==> src/rtl/wb_scoreboard_arbiter.sv <==
// wb_scoreboard_arbiter
//   Register scoreboard with a two-source writeback arbiter. The scoreboard
//   blocks issue on RAW/WAW hazards. The arbiter picks one writeback per
//   cycle. Loads win by default. An ALU writeback that has lost for
//   STARVE_LIMIT consecutive cycles is forced through on the next cycle.
//
//   Ports
//     clk, rst_n                    clock, async active-low reset
//     issue_*                       decode-side instruction operands
//     stall                         decode must hold (comb)
//     alu_wb_* / mem_wb_*           writeback requests; *_ready is the
//                                   grant (comb)
//     rf_we/rf_waddr/rf_wdata       registered register-file write port
//     busy                          registered per-register pending bits
module wb_scoreboard_arbiter #(
  parameter int STARVE_LIMIT = 3
) (
  input  logic        clk,
  input  logic        rst_n,
  input  logic        issue_valid,
  input  logic [3:0]  issue_rd,
  input  logic [3:0]  issue_rs1,
  input  logic [3:0]  issue_rs2,
  input  logic        issue_uses_rs2,
  input  logic        issue_reg_write,
  output logic        stall,
  input  logic        alu_wb_valid,
  input  logic [3:0]  alu_wb_rd,
  input  logic [31:0] alu_wb_data,
  output logic        alu_wb_ready,
  input  logic        mem_wb_valid,
  input  logic [3:0]  mem_wb_rd,
  input  logic [31:0] mem_wb_data,
  output logic        mem_wb_ready,
  output logic        rf_we,
  output logic [3:0]  rf_waddr,
  output logic [31:0] rf_wdata,
  output logic [15:0] busy
);

  localparam int SW = (STARVE_LIMIT < 1) ? 1 : $clog2(STARVE_LIMIT + 1);

  typedef struct packed {
    logic [3:0]  rd;
    logic [31:0] data;
  } wb_req_t;

  logic          alu_gnt, mem_gnt, any_gnt, starved, issue_acc;
  logic          hz_rs1, hz_rs2, hz_rd;
  logic [SW-1:0] starve_cnt;
  logic [15:0]   busy_nxt;
  wb_req_t       sel;

  // Hazard checks. Register 0 never carries a pending write.
  assign hz_rs1 = (issue_rs1 != 4'd0) && busy[issue_rs1];
  assign hz_rs2 = issue_uses_rs2 && (issue_rs2 != 4'd0) && busy[issue_rs2];
  assign hz_rd  = issue_reg_write && (issue_rd != 4'd0) && busy[issue_rd];

  // Gating with rst_n holds stall and both grants low while reset is asserted.
  assign stall     = rst_n && issue_valid && (hz_rs1 || hz_rs2 || hz_rd);
  assign issue_acc = rst_n && issue_valid && !stall;

  assign starved = (starve_cnt == SW'(STARVE_LIMIT));
  assign alu_gnt = rst_n && alu_wb_valid && (!mem_wb_valid || starved);
  assign mem_gnt = rst_n && mem_wb_valid && !alu_gnt;
  assign any_gnt = alu_gnt || mem_gnt;

  assign alu_wb_ready = alu_gnt;
  assign mem_wb_ready = mem_gnt;

  always_comb begin
    sel = alu_gnt ? wb_req_t'{rd: alu_wb_rd, data: alu_wb_data}
                  : wb_req_t'{rd: mem_wb_rd, data: mem_wb_data};
  end

  // The set from a new issue is applied after the writeback clear, so a
  // new issue wins when both touch the same register on the same edge.
  always_comb begin
    busy_nxt = busy;
    if (rf_we)
      busy_nxt[rf_waddr] = 1'b0;
    if (issue_acc && issue_reg_write && (issue_rd != 4'd0))
      busy_nxt[issue_rd] = 1'b1;
    busy_nxt[0] = 1'b0;
  end

  always_ff @(posedge clk or negedge rst_n) begin
    if (!rst_n) begin
      rf_we      <= 1'b0;
      rf_waddr   <= 4'd0;
      rf_wdata   <= 32'd0;
      busy       <= 16'h0000;
      starve_cnt <= '0;
    end else begin
      // A write to r0 still completes the handshake but never reaches the RF.
      rf_we <= any_gnt && (sel.rd != 4'd0);
      if (any_gnt) begin
        rf_waddr <= sel.rd;
        rf_wdata <= sel.data;
      end
      if (!alu_wb_valid || alu_gnt)
        starve_cnt <= '0;
      else if (!starved)
        starve_cnt <= starve_cnt + SW'(1);
      busy <= busy_nxt;
    end
  end

endmodule

==> config.mk <==
export PLATFORM = asap7
export DESIGN_NAME = wb_scoreboard_arbiter
export DESIGN_NICKNAME = d
export VERILOG_FILES = /design/src/rtl/wb_scoreboard_arbiter.sv
export SDC_FILE = /design/constraint.sdc
export NUM_CORES = 1
export LEC_CHECK = 0
export BUFFER_PORTS_ARGS = -buffer_cell BUFx2_ASAP7_75t_R
export CORE_ASPECT_RATIO = 2
export CORE_MARGIN = 1.2
export CORE_UTILIZATION = 54
export CORNER = TC
export CTS_CLUSTER_SIZE = 14
export DETAILED_ROUTE_END_ITERATION = 7
export GPL_TIMING_DRIVEN = 0
export PLACE_DENSITY = 0.85
export SLEW_MARGIN = 10
export SYNTH_ARGS = -nofsm -noshare
export SYNTH_HDL_FRONTEND = slang
export SYNTH_SLANG_ARGS = --single-unit
==> constraint.sdc <==
# times in ps, capacitances in fF
create_clock -name clk -period 620 [get_ports clk]
set_input_delay 62 -clock clk [delete_from_list [all_inputs] [get_ports clk]]
set_output_delay 62 -clock clk [all_outputs]
set_load 10 [all_outputs]
Word level (Yosys, flattened, before mapping)

Index checks and enable logic that the tools add are counted.

Reduce and logical (&&, ||, !) cells: 30
Eq/ne operators: 2
$add $sub $neg: 1
$lt $le $gt $ge: 6
Multiplexer cells: 15
Bitwise operators: 3

Operator list:

| cell                  | count |
|---|---|
| $mux W36              | 1 |
| $mux W16              | 2 |
| $lt A4 B5 Y1 const B  | 4 |
| $logic_and A1 B1 Y1   | 17 |
| $and A16 B16 Y16      | 1 |
| $not A16 Y16          | 1 |
| $or A16 B16 Y16       | 1 |
| $reduce_bool A4 Y1    | 4 |
| $bmux W1 S4           | 3 |
| $demux W1 S4          | 2 |
| $ge A4 B1 Y1 const B  | 2 |
| $logic_or A1 B1 Y1    | 5 |
| $mux W1               | 5 |
| $logic_not A1 Y1      | 4 |
| $mux W2               | 2 |
| $add A2 B1 Y2 const B | 1 |
| $eq A2 B2 Y1 const B  | 1 |
| $ne A2 B1 Y1 const B  | 1 |

Input bits: 91
Bits in registers: 54

Depth between registers and ports, before layout

Gate-level depths: netlist of run 1.

Depth after elaboration: 11
Depth in mapped cells: 9
Gate-level depth less buffers: 6

Worst setup path after synthesis of run 1

Ideal clock, no wire load.

Path type: register -> output
Start point: register busy[8]
End point: output port stall
Arrival time: 328.4 ps
Path buffers: 1
Setup slack: 229.6 ps
Stages on the path, launching flop included: 8
Cell sequence: DFFASRHQNx1 INVx1 OA211x2 OR4x1 NAND3x1 AND5x2 BUFx6f NOR2x1

Word-level cells in the longest chain between the ends: 6

RTL lines:

| element                                | RTL line | source |
|---|---|---|
| start, declared                        | 38       | `output logic [15:0] busy` |
| start signal, assigned                 | 105      | `busy <= busy_nxt;` |
| $bmux W1 S4 (on tied branches)         | 55, 56   |  |
| $mux W1 (on tied branches)             | 55, 56   |  |
| $logic_and A1 B1 Y1 (on tied branches) | 55, 56   |  |
| $logic_or A1 B1 Y1                     | 60       | `assign stall = rst_n && issue_valid && (hz_rs1 \|\| hz_rs2 \|\| hz_rd);` |
| $logic_or A1 B1 Y1 *                   | 60       |  |
| $logic_and A1 B1 Y1 *                  | 60       |  |
| end, declared                          | 26       | `output logic stall,` |

Mark *: on every way between the ends. The rest lies on a longest branch, timed or not. The select of a mux whose other input is x is not followed.

Final worst setup path of run 1

Start point: register busy[9]
End point: output port stall

The elaborated chain is that of the path after synthesis.

==> results of run 1 <==
-- worst max-delay path: stages (launching register included) --
cell and delay [ps]:
DFFASRHQNx1 85, NAND2x1 13, OA211x2 36, OA33x2 43, NAND3x1 21, AND5x2 45
BUFx6f 28, NOR2x1 11, BUFx2 36
-- synth_stat cells, types with 3 or more instances --
cell / number
AND2x2: 77
INVx1: 67
DFFASRHQNx1: 54
OR3x1: 39
OA21x2: 38
NAND2x1: 26
BUFx2: 21
OA211x2: 19
AND3x1: 11
AND4x1: 11
AO21x1: 11
OR2x2: 10
AOI21x1: 9
AO21x2: 8
OAI21x1: 4
OR5x1: 4
AO32x1: 3
BUFx6f: 3
NAND3x1: 3
OA33x2: 3
OR4x1: 3
-- path summary, 6_finish.rpt --
kind | endpoint | slack, ps | depth (start not counted)
max | stall | 177 | 8
min | starve_cnt[0]$_DFFE_PN0P_ | 27 | 3
max reg2reg | busy[5]$_DFF_PN0_ | 305 | 7
min reg2reg | rf_wdata[0]$_DFFE_PN0P_ | 71 | 2
max in group asynchronous | starve_cnt[1]$_DFFE_PN0P_ | 521 | 1
min in group asynchronous | rf_wdata[31]$_DFFE_PN0P_ | 37 | 1
-- where the power goes --
group | total, W | internal, W | switching [W]
clock | 0.0000595 | 0.0000284 | 0.0000311
sequential | 0.000113 | 0.000102 | 0.0000107
combinational | 0.000166 | 0.0000590 | 0.000107
-- state kept, by name, summed over array words and instances, names as in the netlist --
name        count
rf_wdata       32
busy           15
rf_waddr        4
starve_cnt      2
rf_we           1
-- metal layers --
layer	vias up	track usage [%]	routed length, um
M7	-	0	0
M6	0	0	0
M5	0	5.64	121
M4	84	5.14	163
M3	336	25.6	736
M2	2361	16.8	358
M1	1786	-	-
-- cell families (layout without fill, tap and decap cells) --
group	Yosys count	in the layout	synth area share, %
compound gates	98	98	19.8
other cells	2	55	0.163
simple gates	188	188	32.1
buf+inv	93	241	9.77
flops	54	54	38.1
-- layout make-up --
cell class / count / area (um2) / share of cell area, %
Multi-Input combinational cell: 286 / 27.9 / 39.8
Tap cell: 102 / 2.97 / 4.24
Buffer: 26 / 2.32 / 3.30
Sequential cell: 54 / 20.5 / 29.2
Tie cell: 55 / 2.41 / 3.43
Clock buffer: 8 / 0.962 / 1.37
Timing Repair Buffer: 140 / 10.2 / 14.5
Inverter: 67 / 2.93 / 4.18
-- per-stage QoR --
| step | hold WS [ps] | setup slack, ps | instances |
|---|---|---|---|
| 4_1_cts | 25.6 | 178 | 738 |
| 5_1_grt | 25.9 | 164 | 738 |
| 6_report | 26.7 | 177 | 738 |
| 2_1_floorplan | 40.8 | 230 | 488 |
| 3_5_place_dp | 71.9 | 219 | 730 |
| 3_3_place_gp | 72.2 | 221 | 730 |
==> results.json, run 1 <==
{
  "clockRootBuffer": "BUFx4",
  "rsz0062_at_grt": "false",
  "power_w": 0.000339,
  "globalRoute.totalOverflow": 0,
  "diodes": 0,
  "holdBufCountCts": 0,
  "layout_common_cells": "162 x BUFx2, 77 x AND2x2, 67 x INVx1",
  "worstSkewPairLatency_ps": 60,
  "power.leakage_nw": 51.6,
  "cts_buffers": 5,
  "p_per_area_nw_per_um2": 4830,
  "io_buffers": 140,
  "crit_fanout": 10,
  "cts.clk_slew.worst_paths_ps": 30,
  "die_w_um": 9.45,
  "synth_top_cell_by_area": "DFFASRHQNx1",
  "postCtsSetupRepairBufs": 0,
  "grt_max_degree": 58,
  "dpl.hpwl_mm": 1.19,
  "layout.nets": 726,
  "hold_start": "alu_wb_valid",
  "place_congestion": 0.614,
  "arrival_ps": 381,
  "finalSetupTns_ps": 0,
  "cap_violations": 0,
  "antenna_left": 0,
  "vias": 4567,
  "synthCells": 435,
  "place_area_um2": 69.2,
  "core_area_um2": 95.9,
  "grt_pass1_vias": 4612,
  "ys_seq_elements": 54,
  "syn_area_um2": 53.7,
  "final_util_pct": 73.1,
  "dieHeight_um": 16.5,
  "cts_resized": 0,
  "wl_mm": 1.38,
  "grt_pass1_wl_mm": 2.16,
  "first_pass_iters": 4,
  "worstSetupEndpointType": "output port",
  "setup_viol": 0,
  "die-area_um2": 156,
  "drv_slew": 0,
  "synth.avg_cell_area_um2": 0.123,
  "start_util_pct": 56.0,
  "finalHoldViolations": 0,
  "wl_per_cell_um": 1.87,
  "htree_levels": 2,
  "synth_top_cell_area_share_pct": 38.1,
  "critPathKind": "reg -> out",
  "boundaryPins": 147,
  "required_ps": 558,
  "synth_area_leaders": "DFFASRHQNx1 38%, AND2x2 13%, OA21x2 7.2%",
  "r2r_start": "busy[9]$_DFF_PN0_",
  "fillers": 554,
  "synth_cell_types": 31,
  "area_growth_pct": 30.7,
  "startpoint": "busy[9]$_DFF_PN0_",
  "ys_seq_area_share_pct": 38.1,
  "ys.flop_type": "DFFASRHQNx1",
  "cts_tree": "done",
  "fin_worst_skew_ps": 5.51,
  "synthArstFlopShare_pct": 100,
  "holdCritPathClass": "in -> reg",
  "drt-initial-drc-count": 95,
  "max_freq_ghz": 2.25,
  "fin_crit_sh_pct": 71.5,
  "maxSlewHeadroom_pct": 18.3,
  "final_area_um2": 70.2,
  "drive_gt1_share_pct": 52.2,
  "yosys_warnings": 1,
  "fin_crit_ps": 443,
  "outcome": "finished, final reports clean",
  "final_common_cell": "BUFx2",
  "rows": 51,
  "irDropWorstVdd_uv": 1500,
  "via_per_inst": 6.19,
  "cts_sinks": 54,
  "clockBufferDepth": 2,
  "tightest_slew_ps": 261,
  "drc": 0,
  "start_kind": "flip-flop",
  "globalRouteTotalUtil_pct": 11.0
}
Note: power is estimated with default switching activity, not from simulation.
==> inputs of run 2 (changes only) <==
--- a/config.mk
+++ b/config.mk
@@ -8,12 +8,12 @@
 export BUFFER_PORTS_ARGS = -buffer_cell BUFx2_ASAP7_75t_R
 export CORE_ASPECT_RATIO = 2
 export CORE_MARGIN = 1.2
-export CORE_UTILIZATION = 54
+export CORE_UTILIZATION = 47
 export CORNER = TC
 export CTS_CLUSTER_SIZE = 14
 export DETAILED_ROUTE_END_ITERATION = 7
 export GPL_TIMING_DRIVEN = 0
-export PLACE_DENSITY = 0.85
+export PLACE_DENSITY = 0.79
 export SLEW_MARGIN = 10
 export SYNTH_ARGS = -nofsm -noshare
 export SYNTH_HDL_FRONTEND = slang
==> constraint.sdc (replaced) <==
# times in ps, capacitances in fF
create_clock -name clk -period 400 [get_ports clk]
set_input_delay 40 -clock clk [delete_from_list [all_inputs] [get_ports clk]]
set_output_delay 40 -clock clk [all_outputs]
set_load 10 [all_outputs]
==> run 2 against run 1 <==
  * Wire length is 2.0% higher
  * Via count down 0.11%
  * Sequential share of layout area shrank 0.40 points
  * Power rose by 54%
  * Utilization fell by 9.3 points
==> results.json, run 2 (synthesized netlist as in run 1, its figures left out) <==
{
  "fin_crit_sh_pct": 97.0,
  "cts.clk_slew.worst_paths_ps": 29,
  "cts_buffers": 5,
  "p_per_area_nw_per_um2": 7310,
  "fin_crit_ps": 388,
  "wl_per_cell_um": 1.86,
  "p_sw_w": 0.000232,
  "dieHeight_um": 17.5,
  "power_w": 0.000520,
  "htree_levels": 2,
  "required_ps": 360,
  "final_util_pct": 63.8,
  "layout_common_cells": "160 x BUFx2, 77 x AND2x2, 67 x INVx1",
  "drc": 0,
  "worstReg2RegEnd": "busy[4]$_DFF_PN0_",
  "boundaryPins": 147,
  "regMostFlops": "rf_wdata",
  "drt-initial-drc-count": 146,
  "core_area_um2": 111,
  "grt_pass1_wl_mm": 2.20,
  "globalRouteTotalUtil_pct": 9.87,
  "drv_slew": 0,
  "fillers": 657,
  "place_congestion": 0.573,
  "reg.largest.list": "rf_wdata: 32 flops, busy: 15 flops, rf_waddr: 4 flops",
  "final_common_cell": "BUFx2",
  "p_int_w": 0.000288,
  "finalSetupTns_ps": 0,
  "critPathKind": "reg -> out",
  "die_w_um": 9.96,
  "via_per_inst": 6.04,
  "crit_fanout": 4,
  "clockRootBuffer": "BUFx4",
  "setup_viol": 0,
  "start_kind": "flip-flop",
  "power.leakage_nw": 53.1,
  "arrival_ps": 348,
  "vias": 4562,
  "cts_tree": "done",
  "pwr-share-seq_pct": 33.5,
  "tightest_slew_ps": 254,
  "rows": 55,
  "dpl.hpwl_mm": 1.20,
  "irDropWorstVdd_uv": 2550,
  "grt_pass1_vias": 4675,
  "whs_path_depth": 3,
  "rsz0062_at_grt": "false",
  "clockBufferDepth": 2,
  "r2r_slack_ps": 84,
  "cts_sinks": 54,
  "start_util_pct": 48.2,
  "p_sw_share_pct": 44.6,
  "holdCritPathClass": "in -> reg",
  "r2r_start": "busy[9]$_DFF_PN0_",
  "drive_gt1_share_pct": 52.9,
  "max_freq_ghz": 2.58,
  "power.share.combinational_pct": 51.1,
  "wl_mm": 1.41,
  "diodes": 0,
  "layout.nets": 736,
  "die-area_um2": 174,
  "outcome": "finished, final reports clean",
  "whs_endpoint": "starve_cnt[0]$_DFFE_PN0P_",
  "fin_hold_ws_ps": 4.75,
  "antenna_left": 0,
  "holdBufCountCts": 0,
  "first_pass_iters": 4,
  "grt_max_degree": 58,
  "finalHoldViolations": 0,
  "rr_worst_depth": 8,
  "maxSlewHeadroom_pct": 20.7,
  "p_clk_share_pct": 15.4,
  "globalRoute.totalOverflow": 0,
  "worstSkewPairLatency_ps": 60,
  "cap_violations": 0,
  "io_buffers": 140,
  "area_growth_pct": 32.5,
  "hold_start": "alu_wb_valid",
  "fin_worst_skew_ps": 4.65,
  "largest_register_ffs": 32,
  "worstSetupEndpointType": "output port"
}
==> run 2: power by group through the flow <==
stage	logic [W]	registers (W)	clock network, W
finish	0.000266	0.000174	0.0000802
global route	0.000275	0.000176	0.0000861
CTS	0.000265	0.000174	0.0000815
detailed placement	0.000257	0.000180	0
global placement	0.000255	0.000179	0
floorplan	0.000197	0.000177	0
==> run 2: metrics by stage <==
stage          setup slack, ps  cells  area, um2
2_1_floorplan             31.6    488       56.0
3_3_place_gp              20.5    738       69.4
3_5_place_dp              18.9    738       69.4
4_1_cts                  0.329    754       71.0
5_1_grt                   1.32    755       71.1
6_report                  12.2    755       71.1
==> run 2: final cells by class <==
cell class | instances | area (um2) | share of cell area, %
buffer | 26 | 2.32 | 3.26
clock buffer | 6 | 0.685 | 0.963
clock inverter | 1 | 0.0729 | 0.102
inverter | 67 | 2.93 | 4.12
multi-input combinational | 286 | 27.9 | 39.2
sequential | 54 | 20.5 | 28.8
tap | 110 | 3.21 | 4.51
tie | 55 | 2.41 | 3.38
timing repair buffer | 150 | 11.2 | 15.7
==> run 2: repair_timing <==
| action | in CTS | in global routing |
|---|---|---|
| endpoints found under the setup margin | 1 | 1 |
| setup buffers | 9 | 1 |
| resized for setup | 2 | 1 |
| pin swaps | 1 | 1 |
==> run 2: worst max-delay path, cell delays in order, from the launching register on <==
cell and delay (ps):
DFFASRHQNx1 77, AND2x2 30, AO21x1 22, AND3x1 17, OR5x1 50, AND5x2 35, BUFx6f 21, NOR2x1 11
BUFx6f 23
==> run 2: worst max path at each step <==
| stage | endpoint | cells past startpoint | start | slack, ps |
|---|---|---|---|---|
| finish | stall | 8 | busy[11]$_DFF_PN0_ | 12 |
| floorplan | stall | 7 | busy[8]$_DFF_PN0_ | 32 |
| global route | stall | 8 | busy[1]$_DFF_PN0_ | 1 |
| global placement | rf_wdata[0]$_DFFE_PN0P_ | 6 | rst_n | 21 |
| detailed placement | rf_wdata[22]$_DFFE_PN0P_ | 8 | rst_n | 19 |
| CTS | stall | 8 | busy[3]$_DFF_PN0_ | 0.3 |
==> run 2: routing by layer <==
| layer | global-route usage (%) | routed length, um | vias to the layer above | share of wire, % |
|---|---|---|---|---|
| M1 | - | - | 1805 | - |
| M2 | 15.7 | 383 | 2332 | 27 |
| M3 | 23.0 | 773 | 325 | 55 |
| M4 | 4.00 | 143 | 98 | 10 |
| M5 | 4.97 | 105 | 2 | 7.5 |
| M6 | 0 | 0 | 0 | 0 |
| M7 | 0 | 0 | - | 0 |
==> inputs of run 3 (changes only) <==
--- a/config.mk
+++ b/config.mk
@@ -13,6 +13,7 @@
 export CTS_CLUSTER_SIZE = 14
 export DETAILED_ROUTE_END_ITERATION = 7
 export GPL_TIMING_DRIVEN = 0
+export MAX_ROUTING_LAYER = M5
 export PLACE_DENSITY = 0.79
 export SLEW_MARGIN = 10
 export SYNTH_ARGS = -nofsm -noshare
==> run 3 against run 2 <==
  * Power barely moved
  * Register-to-register slack got worse by 2 ps
  * Design area is the same
  * Critical path depth did not move
  * Global-route usage increased by 3.0 points
==> results.json, run 3 (synthesized netlist as in run 1, its figures left out) <==
{
  "grtUsagem2_pct": 16.1,
  "boundaryPins": 147,
  "fin_crit_ps": 388,
  "r2r_slack_ps": 82,
  "hold_start": "alu_wb_valid",
  "layout.nets": 736,
  "cts_buffers": 5,
  "grt_pass1_wl_mm": 2.19,
  "drc": 0,
  "die_w_um": 9.96,
  "cts.clk_slew.worst_paths_ps": 29,
  "drv_slew": 0,
  "dieHeight_um": 17.5,
  "clockBufferDepth": 2,
  "grt_use_m3_pct": 23.0,
  "worstSetupEndpointType": "output port",
  "grt_pass1_vias": 4686,
  "largest_register_ffs": 32,
  "rows": 55,
  "critPathKind": "reg -> out",
  "worstSkewPairLatency_ps": 59,
  "final_common_cell": "BUFx2",
  "place_congestion": 0.624,
  "core_area_um2": 111,
  "irDropWorstVdd_uv": 2550,
  "crit_fanout": 4,
  "whs_path_depth": 3,
  "setup_viol": 0,
  "start_kind": "flip-flop",
  "maxSlewHeadroom_pct": 19.8,
  "cap_violations": 0,
  "arrival_ps": 348,
  "wl_mm": 1.41,
  "first_pass_iters": 4,
  "startpoint": "busy[1]$_DFF_PN0_",
  "cts_sinks": 54,
  "clockRootBuffer": "BUFx4",
  "reg.largest.list": "rf_wdata: 32 flops, busy: 15 flops, rf_waddr: 4 flops",
  "vias": 4555,
  "diodes": 0,
  "worstReg2RegEnd": "busy[12]$_DFF_PN0_",
  "fin_worst_skew_ps": 3.92,
  "cts_tree": "done",
  "dpl_worst_slack_ps": 18.8,
  "holdBufCountCts": 0,
  "htree_levels": 2,
  "dpl.hpwl_mm": 1.20,
  "p_per_area_nw_per_um2": 7310,
  "wl_per_cell_um": 1.87,
  "drt-initial-drc-count": 135,
  "finalSetupTns_ps": 0,
  "die-area_um2": 174,
  "globalRoute.totalOverflow": 0,
  "drive_gt1_share_pct": 52.9,
  "finalHoldViolations": 0,
  "grt_max_degree": 58,
  "whs_endpoint": "starve_cnt[0]$_DFFE_PN0P_",
  "start_util_pct": 48.2,
  "max_freq_ghz": 2.58,
  "via_per_inst": 6.03,
  "fin_crit_sh_pct": 97.1,
  "area_growth_pct": 32.5,
  "gr-max-usage-layer": "M3",
  "power.leakage_nw": 53.1,
  "antenna_left": 0,
  "layout_common_cells": "160 x BUFx2, 77 x AND2x2, 67 x INVx1",
  "holdCritPathClass": "in -> reg",
  "globalRouteTotalUtil_pct": 12.9,
  "rsz0062_at_grt": "false",
  "regMostFlops": "rf_wdata",
  "r2r_start": "busy[1]$_DFF_PN0_",
  "outcome": "finished, final reports clean",
  "io_buffers": 140,
  "worst_slack_ps": 11.7,
  "tightest_slew_ps": 257,
  "rr_worst_depth": 8,
  "grt_use_m4_pct": 3.67,
  "required_ps": 360
}
-- run 3: cell counts in the layout (fill, tap and decap cells not counted) --
Identical to the previous run, type by type.
-- run 3: worst max-delay path, cell delays in order, from the launching register on --
cell and delay (ps):
DFFASRHQNx1 64, INVx1 21, OA211x2 35, OR4x1 43
NAND3x1 22, AND5x2 44, BUFx6f 21, NOR2x1 10
BUFx6f 24
-- run 3: layer usage --
layer	routed length [um]	share of wire, %
M2	400	28
M3	768	55
M4	133	9.4
M5	106	7.5
M6	0	0
M7	0	0
-- run 3: how the worst max path moves through the flow --
stage,end,slack (ps),depth (start not counted)
2_1_floorplan,stall,32,7
3_3_place_gp,rf_wdata[0]$_DFFE_PN0P_,20,6
3_5_place_dp,rf_wdata[22]$_DFFE_PN0P_,19,8
4_1_cts,stall,0.2,8
5_1_grt,stall,1,8
6_report,stall,12,8
-- run 3: metrics by stage --
step	total power (W)	utilization, %	hold WS [ps]	instances	instance area (um2)
floorplan	0.000374	-	18.8	488	56.0
global placement	0.000434	62.3	69.0	738	69.4
detailed placement	0.000437	62.3	70.4	738	69.4
CTS	0.000521	63.7	2.23	754	71.0
global route	0.000537	63.8	3.52	755	71.1
finish	0.000520	63.8	5.36	755	71.1
-- run 3: cell type report --
type | count | area (um2)
tie | 55 | 2.41
buffer | 26 | 2.32
clock inverter | 1 | 0.0729
tap | 110 | 3.21
clock buffer | 6 | 0.685
fill | 657 | 40.3
sequential | 54 | 20.5
timing repair buffer | 150 | 11.2
inverter | 67 | 2.93
multi-input combinational | 286 | 27.9
-- run 3: repair_timing --
action / CTS / global route
endpoints found under the setup margin: 1 / 1
pin swaps: 1 / 1
cloned: 0 / 0
setup buffers: 9 / 1
resized for setup: 2 / 1
-- run 3: power by group --
group	leakage [nW]	switching (W)	internal [W]
sequential	9.40	0.0000155	0.000159
clock	0.912	0.0000476	0.0000323
combinational	42.8	0.000169	0.0000970
total	53.1	0.000232	0.000288
